## config.mk

```make
export PLATFORM = ihp-sg13g2
export DESIGN_NAME = uart_rx
export DESIGN_NICKNAME = d
export VERILOG_FILES = /design/src/rtl/uart_rx.sv
export SDC_FILE = /design/constraint.sdc
export NUM_CORES = 1
export LEC_CHECK = 0
export BUFFER_PORTS_ARGS = -buffer_cell sg13g2_buf_2
export CELL_PAD_IN_SITES_DETAIL_PLACEMENT = 0
export CELL_PAD_IN_SITES_GLOBAL_PLACEMENT = 1
export CORE_AREA = 18 18 113 116
export DETAILED_ROUTE_END_ITERATION = 8
export DIE_AREA = 0 0 131 134
export GPL_ROUTABILITY_DRIVEN = 0
export PLACE_DENSITY = 0.79
export SYNTH_ARGS = -nofsm -noshare
export SYNTH_HDL_FRONTEND = slang
export SYNTH_SLANG_ARGS = --single-unit
```

## constraint.sdc

```tcl
create_clock -name clk -period 1.3 [get_ports clk]
set_input_delay 0.26 -clock clk [delete_from_list [all_inputs] [get_ports clk]]
set_output_delay 0.26 -clock clk [all_outputs]
set_load 0.05 [all_outputs]
```

## src/rtl/uart_rx.sv

```systemverilog
// UART receiver: 8N1, LSB first, mid-bit sampling from an internal bit-period counter.
// Define UART_RX_PARITY_EN for 8E1 frames with a PARITY state and parity_err reporting.
module uart_rx #(
    parameter int BAUD_CNT = 10416,
    parameter int BAUD_BIT = 14
) (
    input  logic       clk,
    input  logic       rst,
    input  logic       rx,
    output logic [7:0] data,
    output logic       rx_done,
    output logic       frame_err,
    output logic       parity_err,
    output logic       busy
);

    // state  | meaning
    // IDLE   | line idle, waiting for a falling edge on rx_s
    // START  | timing to mid start bit to reject glitches
    // DATA   | sampling 8 data bits at bit centre
    // PARITY | sampling the even-parity bit (UART_RX_PARITY_EN only)
    // STOP   | sampling the stop bit, publishing the byte or flagging an error
    // BREAK  | line held low after a framing error, waiting for idle
    typedef enum logic [2:0] {
        IDLE,
        START,
        DATA,
`ifdef UART_RX_PARITY_EN
        PARITY,
`endif
        STOP,
        BREAK
    } state_t;

    localparam logic [BAUD_BIT-1:0] CNT_MID = BAUD_BIT'(BAUD_CNT / 2 - 1);
    localparam logic [BAUD_BIT-1:0] CNT_END = BAUD_BIT'(BAUD_CNT - 1);
    localparam logic [BAUD_BIT-1:0] CNT_ONE = BAUD_BIT'(1);

    state_t              state;
    logic [BAUD_BIT-1:0] cnt;
    logic [2:0]          bit_idx;
    logic [7:0]          shift;
    logic                rx_m;
    logic                rx_s;
`ifdef UART_RX_PARITY_EN
    logic                par_bit;
`else
    assign parity_err = 1'b0;
`endif

    // Flops reset high so reset release does not look like a start bit.
    always_ff @(posedge clk or negedge rst) begin
        if (!rst) begin
            rx_m <= 1'b1;
            rx_s <= 1'b1;
        end else begin
            rx_m <= rx;
            rx_s <= rx_m;
        end
    end

    always_ff @(posedge clk or negedge rst) begin
        if (!rst) begin
            state     <= IDLE;
            cnt       <= '0;
            bit_idx   <= 3'd0;
            shift     <= 8'h00;
            data      <= 8'h00;
            rx_done   <= 1'b0;
            frame_err <= 1'b0;
            busy      <= 1'b0;
`ifdef UART_RX_PARITY_EN
            par_bit    <= 1'b0;
            parity_err <= 1'b0;
`endif
        end else begin
            rx_done   <= 1'b0;
            frame_err <= 1'b0;
`ifdef UART_RX_PARITY_EN
            parity_err <= 1'b0;
`endif
            case (state)
                IDLE: begin
                    cnt <= '0;
                    if (!rx_s) begin
                        state <= START;
                        busy  <= 1'b1;
                    end
                end
                START: begin
                    if (cnt == CNT_MID) begin
                        cnt <= '0;
                        if (!rx_s) begin
                            state   <= DATA;
                            bit_idx <= 3'd0;
                        end else begin
                            state <= IDLE;
                            busy  <= 1'b0;
                        end
                    end else begin
                        cnt <= cnt + CNT_ONE;
                    end
                end
                DATA: begin
                    if (cnt == CNT_END) begin
                        cnt     <= '0;
                        shift   <= {rx_s, shift[7:1]};
                        bit_idx <= bit_idx + 3'd1;
                        if (bit_idx == 3'd7) begin
`ifdef UART_RX_PARITY_EN
                            state <= PARITY;
`else
                            state <= STOP;
`endif
                        end
                    end else begin
                        cnt <= cnt + CNT_ONE;
                    end
                end
`ifdef UART_RX_PARITY_EN
                PARITY: begin
                    if (cnt == CNT_END) begin
                        cnt     <= '0;
                        par_bit <= rx_s;
                        state   <= STOP;
                    end else begin
                        cnt <= cnt + CNT_ONE;
                    end
                end
`endif
                STOP: begin
                    if (cnt == CNT_END) begin
                        cnt <= '0;
                        if (rx_s) begin
                            state <= IDLE;
                            busy  <= 1'b0;
`ifdef UART_RX_PARITY_EN
                            if (^shift ^ par_bit) begin
                                parity_err <= 1'b1;
                            end else begin
                                data    <= shift;
                                rx_done <= 1'b1;
                            end
`else
                            data    <= shift;
                            rx_done <= 1'b1;
`endif
                        end else begin
                            frame_err <= 1'b1;
                            state     <= BREAK;
                        end
                    end else begin
                        cnt <= cnt + CNT_ONE;
                    end
                end
                BREAK: begin
                    cnt <= '0;
                    if (rx_s) begin
                        state <= IDLE;
                        busy  <= 1'b0;
                    end
                end
                default: begin
                    state <= IDLE;
                    cnt   <= '0;
                    busy  <= 1'b0;
                end
            endcase
        end
    end

endmodule

```

# Word level (Yosys, flattened, before mapping)

Index checks and enable logic that the tools add are counted.

$add $sub $neg: 2
Equality and inequality tests: 14
Muxes and demuxes: 27
Bitwise operators: 1
Reduce and logical (&&, ||, !) cells: 8

Operators with widths:

| operator                                                           | count |
|---|---|
| 3-bit two-way mux                                                  | 10 |
| 14-bit two-way mux                                                 | 2 |
| 14-bit case mux with 2 select lines                                | 1 |
| 3-bit case mux with 5 select lines                                 | 1 |
| 14-bit by 1-bit adder with 14-bit output (second input constant)   | 1 |
| 14-bit by 13-bit == test with 1-bit output (second input constant) | 1 |
| 14-bit == test (second input constant)                             | 1 |
| 2-bit inequality test (second input constant)                      | 7 |
| 1-bit two-way mux                                                  | 10 |
| 4-bit AND reduction                                                | 2 |
| 3-bit by 2-bit == test with 1-bit output (second input constant)   | 2 |
| 3-bit == test (second input constant)                              | 2 |
| 3-bit case mux with 2 select lines                                 | 1 |
| 6-bit AND reduction                                                | 1 |
| 1-bit case mux with 5 select lines                                 | 1 |
| 3-bit by 1-bit adder with 3-bit output (second input constant)     | 1 |
| 3-bit by 1-bit == test with 1-bit output (second input constant)   | 1 |
| 3-bit logical NOT                                                  | 1 |
| 3-bit AND reduction                                                | 1 |
| 2-bit two-way mux                                                  | 1 |
| 2-bit AND reduction                                                | 1 |
| 2-bit nonzero test                                                 | 1 |
| 2-bit OR reduction                                                 | 1 |
| 1-bit inverter                                                     | 1 |

Bits in registers: 41
Bits of input ports: 3
Output and inout bits: 12
Logic and storage cells: 62

# Longest topological paths before layout

Gate-level depths: netlist of run 1.

Depth after elaboration: 4
Mapped depth: 7
Depth with buffers taken out: 5

# Worst setup path before layout of run 1

OpenSTA, ideal clock, no wires.

Path type: register to register
Start point: reg cnt[1]
End point: reg data[0]
Setup time: 0.121 ns
Arrival: 1.023 ns
Required time: 1.179 ns
Path slack: 0.157 ns
Stages on the path, launching flop included: 7
Path buffers: 1
Period minus slack after synthesis: 1.143 ns
Cells stage by stage: dfrbpq_1 > nand4_1 > nor4_2 > and2_2 > nand3b_1 > buf_4 > mux2_1

Cells in the longest elaborated chain, start to end: 2

Ends and longest elaborated chain:

| element                       | line | text |
|---|---|---|
| start, declared               | 40   | `logic [BAUD_BIT-1:0] cnt;` |
| start signal, assigned        | 101  | `cnt <= cnt + CNT_ONE;` |
| start signal, assigned        | 117  | `cnt <= cnt + CNT_ONE;` |
| start signal, assigned        | 153  | `cnt <= cnt + CNT_ONE;` |
| 14-bit == test                | 132  | `if (cnt == CNT_END) begin` |
| 3-bit AND reduction (no line) | n/a  |  |
| end signal, assigned          | 145  | `data <= shift;` |
| end, declared                 | 10   | `output logic [7:0] data,` |

No other way between the ends.
A chain may end at the register's enable or synchronous reset.

# Worst setup path after layout of run 1

Start point: reg cnt[1]
End point: reg data[2]

The elaborated chain is that of the path after synthesis.

==> flow_metrics.tcl, run 1 <==
set metrics [dict create \
    yosysMostFrequentCell "dfrbpq_1" \
    drt_wl_total_mm 5.106 \
    yosysTopAreaCellShare_pct 57.78 \
    ctsHoldBuffers 0 \
    die-width_um 131 \
    ys_top_cells_by_count "dfrbpq_1 (41), nor2_1 (19), mux2_1 (15)" \
    fin_area_um2 3957 \
    numPlacedInstances 213 \
    synth_warnings 1 \
    synthesis.area_um2 3476 \
    cts_sinks 41 \
    required_ns 1.40 \
    drtIter0Drc 54 \
    min_path_type "input pin to register" \
    die_area_um2 17550 \
    hold_path_end "rx_m" \
    crit_type "register to register" \
    antenna_found_initial 0 \
    regArea_um2 2010 \
    core_area_um2 8936 \
    crit_chain "nand4_1 -> nor4_2 -> and2_2 -> nand3b_1 -> buf_8 -> mux2_1" \
    area_delta_synth_final_pct 13.83 \
    fillers 533 \
    grt_max_degree 9 \
    stdcell_count 231 \
    htree_levels 3 \
    syn_avg_cell_area_um2 19.31 \
    rrSetupSlack_ns 0.08 \
    io_pins 15 \
    fin_util_pct 44.28 \
    holdPathStages 2 \
    cts_tree "done" \
    worstSetupStartpointType "register" \
    via_count 1339 \
    ys_top_cells_by_area "dfrbpq_1 (58%), mux2_1 (7.8%), nor2_1 (4.0%)" \
    drive_gt1_share_pct 15.15 \
    fin_skew_ns 0.008807 \
    r2r_start "cnt[1]" \
    critPathSlowestCell "dfrbpq_1" \
    synth.ff_latch_count 41 \
    start_util_pct 38.90 \
    hold_viol_final 0 \
    path_clk_slew_ns 0.05 \
    cpPeakStageDelay_ns 0.19 \
    r2r_end "data[2]" \
    fmax_mhz 819.0 \
    antenna_left 0 \
    setup_viol 0 \
    synth_fp_nets 183 \
    cap_violations 0 \
    track_usage_pct 4.376 \
    worst-r2r-cell-count 6 \
    die_y_um 134 \
    place_hpwl_mm 3.851 \
    hold_start "rx" \
    yosysSeqAreaShare_pct 57.78 \
    drv_fanout 0 \
    slew_headroom_pct 90.47 \
    power_density_nw_per_um2 729.8 \
    drv_slew 0 \
    final_net_count 229 \
    row_count 25 \
    p_leak_nw 329.4 \
    cts_root_buf "buf_4" \
    numCtsBuffers 9 \
    multiInputGateArea_um2 1359 \
    viasPerCell 5.797 \
    first_pass_iters 4 \
    final.period_utilization_pct 93.92 \
    grt_first_pass_wirelength_mm 8.366 \
    synth-main-ff-cell "dfrbpq_1" \
    synth.distinct_cells 31 \
    synth_top_area_cell "dfrbpq_1" \
    tightest_slew_ns 0.2390 \
    irDropWorstVdd_mv 4.453 \
    clockBufferDepth 2 \
    grt_pass1_vias 1374 \
    status "complete, no violations" \
    syn_inst 180 \
    clk_latency_ns 0.23 \
    critPathArrivalTime_ns 1.32 \
    taps 0 \
    crit_path_end_kind "register" \
    overflow 0 \
    wire_per_inst_um 22.10 \
    io_buffers 13 \
    antenna-diode-count 0 \
    dpl-instance-area_um2 3738 \
    post-route-min-period_ns 1.221 \
    drc_errors 0 \
    path_max_fanout 8 \
]
==> placed cells by master, fill, tap and decap left out, types with 5 or more instances in the layout <==
| cell | instances |
|---|---|
| nor2_1 | 19 |
| mux2_1 | 15 |
| o21ai_1 | 5 |
| buf_2 | 18 |
| inv_1 | 19 |
| buf_4 | 10 |
| nand2_1 | 9 |
| nor2b_1 | 6 |
| buf_1 | 20 |
| a21oi_1 | 7 |
| xnor2_1 | 8 |
| nand3_1 | 7 |
| a21o_1 | 6 |
| dfrbpq_1 | 40 |
==> sequential cells by signal, summed over array words and instances (netlist names) <==
register,flops
data,8
busy,1
frame_err,1
cnt,14
rx_m,1
shift,8
state,3
rx_s,1
rx_done,1
bit_idx,3
==> power by group <==
part / switching (mW) / total, mW / internal [mW]
sequential: 0.0704 / 1.95 / 1.88
combinational: 0.203 / 0.366 / 0.163
clock: 0.297 / 0.568 / 0.271
==> how the worst max path moves through the flow <==
stage / from / end / cells after the start
floorplan: cnt[1] / data[0] / 6
global placement: cnt[8] / data[4] / 6
detailed placement: cnt[2] / shift[5] / 7
CTS: cnt[2] / shift[5] / 7
global route: cnt[3] / data[2] / 6
finish: cnt[1] / data[2] / 6
==> cells by family after synthesis <==
logic type,after synthesis,synth area share [%]
AO/OA/AOI/OAI,24,7.356
XOR/XNOR,12,5.011
buffers and inverters,17,3.393
flip-flops,41,57.78
multiplexers,15,7.829
other,1,0.2088
AND/OR/NAND/NOR,70,18.42
==> worst max-delay path: cells and delay by family (launching register included) <==
kind | cells | cell delay, ns
flip-flops | 1 | 0.19
multiplexers | 1 | 0.14
buffers and inverters | 1 | 0.13
AND/OR/NAND/NOR | 4 | 0.64
==> area by class of cell <==
cell class,instances,area share [%]
Tie cell,1,0.1834
Multi-Input combinational cell,121,34.34
Clock buffer,9,3.301
Timing Repair Buffer,40,8.757
Inverter,12,1.651
Clock inverter,7,0.9629
Sequential cell,41,50.80
==> stage by stage <==
| stage | hold slack (ns) | power, mW | TNS [ns] | setup slack [ns] |
|---|---|---|---|---|
| detailed placement | 0.1862 | 2.334 | 0 | 0.03271 |
| finish | 0.1322 | 2.888 | 0 | 0.07906 |
| CTS | 0.1167 | 2.900 | 0 | 0.01070 |
| global placement | 0.1839 | 2.327 | 0 | 0.06128 |
| floorplan | 0.1836 | 2.211 | 0 | 0.1565 |
| global route | 0.1071 | 3.022 | -0.02588 | -0.02204 |
==> metal layers <==
metal | vias up | track usage [%] | wire [um]
Metal1 | 748 | - | -
Metal2 | 577 | 11.30 | 2732
Metal4 | 2 | 0 | 86
Metal5 | - | 0 | 5
Metal3 | 12 | 6.833 | 2282
==> timing repair <==
| action | in CTS | in global routing |
|---|---|---|
| endpoints found under the setup margin | 0 | 28 |
| resized for setup | 0 | 7 |
| setup buffers | 0 | 2 |
No activity file was read; power rests on OpenSTA's default activity.
==> inputs of run 2 (changes only) <==
Settings changed: ABC_AREA set to 1, CORE_AREA 18 18 113 116 to 18 18 112 115, DIE_AREA 0 0 131 134 to 0 0 130 133, PLACE_DENSITY 0.79 to 0.81.
==> run 2 against run 1 <==
Against the previous run: routed wire length shrank 2.0%; global-route usage is essentially flat; worst setup slack is essentially flat; combinational power rose by 46%; synthesized cell count up 20%; highest routed layer is now Metal4.
==> flow_metrics.tcl, run 2 <==
set metrics [dict create \
    wl_metal3_mm 2.171 \
    cts_sinks 41 \
    worst_slack_ns 0.07884 \
    pre_cts_slack_ns 0.08572 \
    cts_tree "done" \
    grt_max_degree 9 \
    p_leak_nw 317.4 \
    wl_metal4_um 23 \
    overflow 0 \
    fmax_mhz 818.9 \
    synth_top_area_cell "dfrbpq_1" \
    drtIter0Drc 85 \
    wirelength_metal2_mm 2.809 \
    place_hpwl_mm 3.720 \
    wire_per_inst_um 18.74 \
    required_ns 1.41 \
    yosysTopAreaCellShare_pct 59.07 \
    syn_avg_cell_area_um2 15.74 \
    final.period_utilization_pct 93.94 \
    area_delta_synth_final_pct 15.15 \
    cap_violations 0 \
    fin_area_um2 3915 \
    yosysSeqAreaShare_pct 59.07 \
    antenna-diode-count 0 \
    first_pass_iters 4 \
    die_area_um2 17290 \
    seqPwrFrac_pct 63.7 \
    cts_root_buf "buf_4" \
    fillers 560 \
    largest_registers "cnt x14, data x8, shift x8" \
    core_area_um2 8845 \
    ys_top_cells_by_area "dfrbpq_1 (59%), nor2_1 (9.0%), nand2_1 (5.8%)" \
    numCtsBuffers 9 \
    p_comb_share_pct 17.8 \
    pwr-share-clk_pct 18.4 \
    numPlacedInstances 245 \
    grt_setup_unrepaired "yes" \
    crit_type "register to register" \
    internal_power_mw 2.300 \
    clockBufferDepth 2 \
    tightest_slew_ns 0.2180 \
    synth_fp_nets 219 \
    path_clk_slew_ns 0.04 \
    antenna_found_initial 0 \
    drc_errors 0 \
    clk_latency_ns 0.23 \
    start_util_pct 38.44 \
    grt_pass1_vias 1495 \
    fin_skew_ns 0.004507 \
    hold_viol_final 0 \
    drt_wl_total_mm 5.004 \
    drv_slew 0 \
    yosysMostFrequentCell "nor2_1" \
    setup_viol 0 \
    grt_first_pass_wirelength_mm 8.416 \
    stdcell_count 267 \
    die-width_um 130 \
    viasPerCell 5.401 \
    synthesis.area_um2 3400 \
    worstSetupStartpointType "register" \
    ys_top_cells_by_count "nor2_1 (42), dfrbpq_1 (41), inv_1 (35)" \
    synth_warnings 1 \
    p_switching_uw 703.4 \
    final_net_count 265 \
    dpl-instance-area_um2 3656 \
    taps 0 \
    critPathArrivalTime_ns 1.34 \
    io_pins 15 \
    irDropWorstVdd_mv 5.680 \
    via_count 1442 \
    path_max_fanout 6 \
    track_usage_pct 4.405 \
    syn_inst 216 \
    layout_common_cells "inv_1 (40), nor2_1 (40), dfrbpq_1 (35)" \
    post-route-min-period_ns 1.221 \
    max_flop_register "cnt" \
    crit_path_end_kind "register" \
    drv_fanout 0 \
    antenna_left 0 \
    io_buffers 13 \
    power_density_nw_per_um2 767.3 \
    largest_register_ffs 14 \
    min_path_type "input pin to register" \
    total_power_mw 3.004 \
    drive_gt1_share_pct 18.35 \
    synth-main-ff-cell "dfrbpq_1" \
    die_y_um 133 \
    status "complete, no violations" \
    row_count 25 \
    p_sw_share_pct 23.41 \
    slew_headroom_pct 91.30 \
    synth.ff_latch_count 41 \
    synth.distinct_cells 20 \
    ctsHoldBuffers 0 \
    finalSetupTns_ns 0 \
    htree_levels 3 \
]
==> run 2: changes by cell type in the layout (fill, tap and decap cells not counted), sizes merged, moves of 5 or more <==
| cell | change |
|---|---|
| nand2 | +20 |
| nor2 | +23 |
| and2 | -5 |
| nor3 | +14 |
| mux2 | -14 |
| o21ai | +11 |
| xnor2 | -8 |
| a21o | -6 |
| inv | +23 |
==> run 2: layer usage <==
layer	share of wire, %	vias up	GRT usage, %
Metal3	43	6	6.880
Metal1	-	818	-
Metal2	56	618	11.38
Metal5	0	-	0
Metal4	0.46	0	0
==> run 2: worst paths after layout <==
kind                       startpoint  slack [ns]  endpoint  depth (start not counted)
min                                rx        0.13      rx_m                          2
max                           cnt[12]        0.08   data[7]                          8
min in group asynchronous         rst        0.28  shift[4]                          1
max reg2reg                   cnt[12]        0.08   data[7]                          8
max in group asynchronous         rst        0.73    cnt[9]                          2
min reg2reg                      rx_m        0.20      rx_s                          0
==> run 2: cell families after synthesis <==
kind of cell | Yosys count | share of synthesized area, %
AND/OR/NAND/NOR | 107 | 26.47
AO/OA/AOI/OAI | 28 | 7.471
multiplexers | 1 | 0.5336
flip-flops | 41 | 59.07
other | 1 | 0.2134
buffers and inverters | 38 | 6.243
==> run 2: critical path, stage by stage (launching register included) <==
cell      delay, ns
dfrbpq_2       0.21
nor2_2         0.06
nand3_1        0.08
nor3_1         0.11
nand2_1        0.10
nor4_2         0.19
buf_8          0.12
buf_1          0.08
mux2_1         0.16
==> run 2: area by class of cell <==
type | count | area [um^2] | area share (%)
clock inverters | 7 | 38.10 | 0.9731
inverters | 35 | 194.1 | 4.958
multi-input cells | 136 | 1196 | 30.54
tie cells | 1 | 7.258 | 0.1854
repair buffers | 38 | 330.2 | 8.434
flip-flops and latches | 41 | 2019 | 51.58
clock buffers | 9 | 130.6 | 3.336
==> run 2: what timing repair did <==
action                                  4_1_cts  5_1_grt
setup buffers                                 0        6
endpoints found under the setup margin        0       18
resized for setup                             0       16
==> run 2: metrics by stage <==
| step | util [%] | hold slack [ns] |
|---|---|---|
| after global routing | 44.27 | 0.1068 |
| after global placement | 41.33 | 0.1845 |
| after CTS | 43.24 | 0.1217 |
| after floorplan | - | 0.1836 |
| final | 44.27 | 0.1289 |
| after detailed placement | 41.33 | 0.1891 |
==> run 2: power by group through the flow <==
| stage | sequential, mW | clock (mW) | combinational (mW) |
|---|---|---|---|
| after global placement | 1.92 | 0 | 0.528 |
| after CTS | 1.91 | 0.569 | 0.530 |
| after detailed placement | 1.93 | 0 | 0.527 |
| final | 1.91 | 0.554 | 0.536 |
| after global routing | 1.92 | 0.630 | 0.607 |
| after floorplan | 1.94 | 0 | 0.334 |
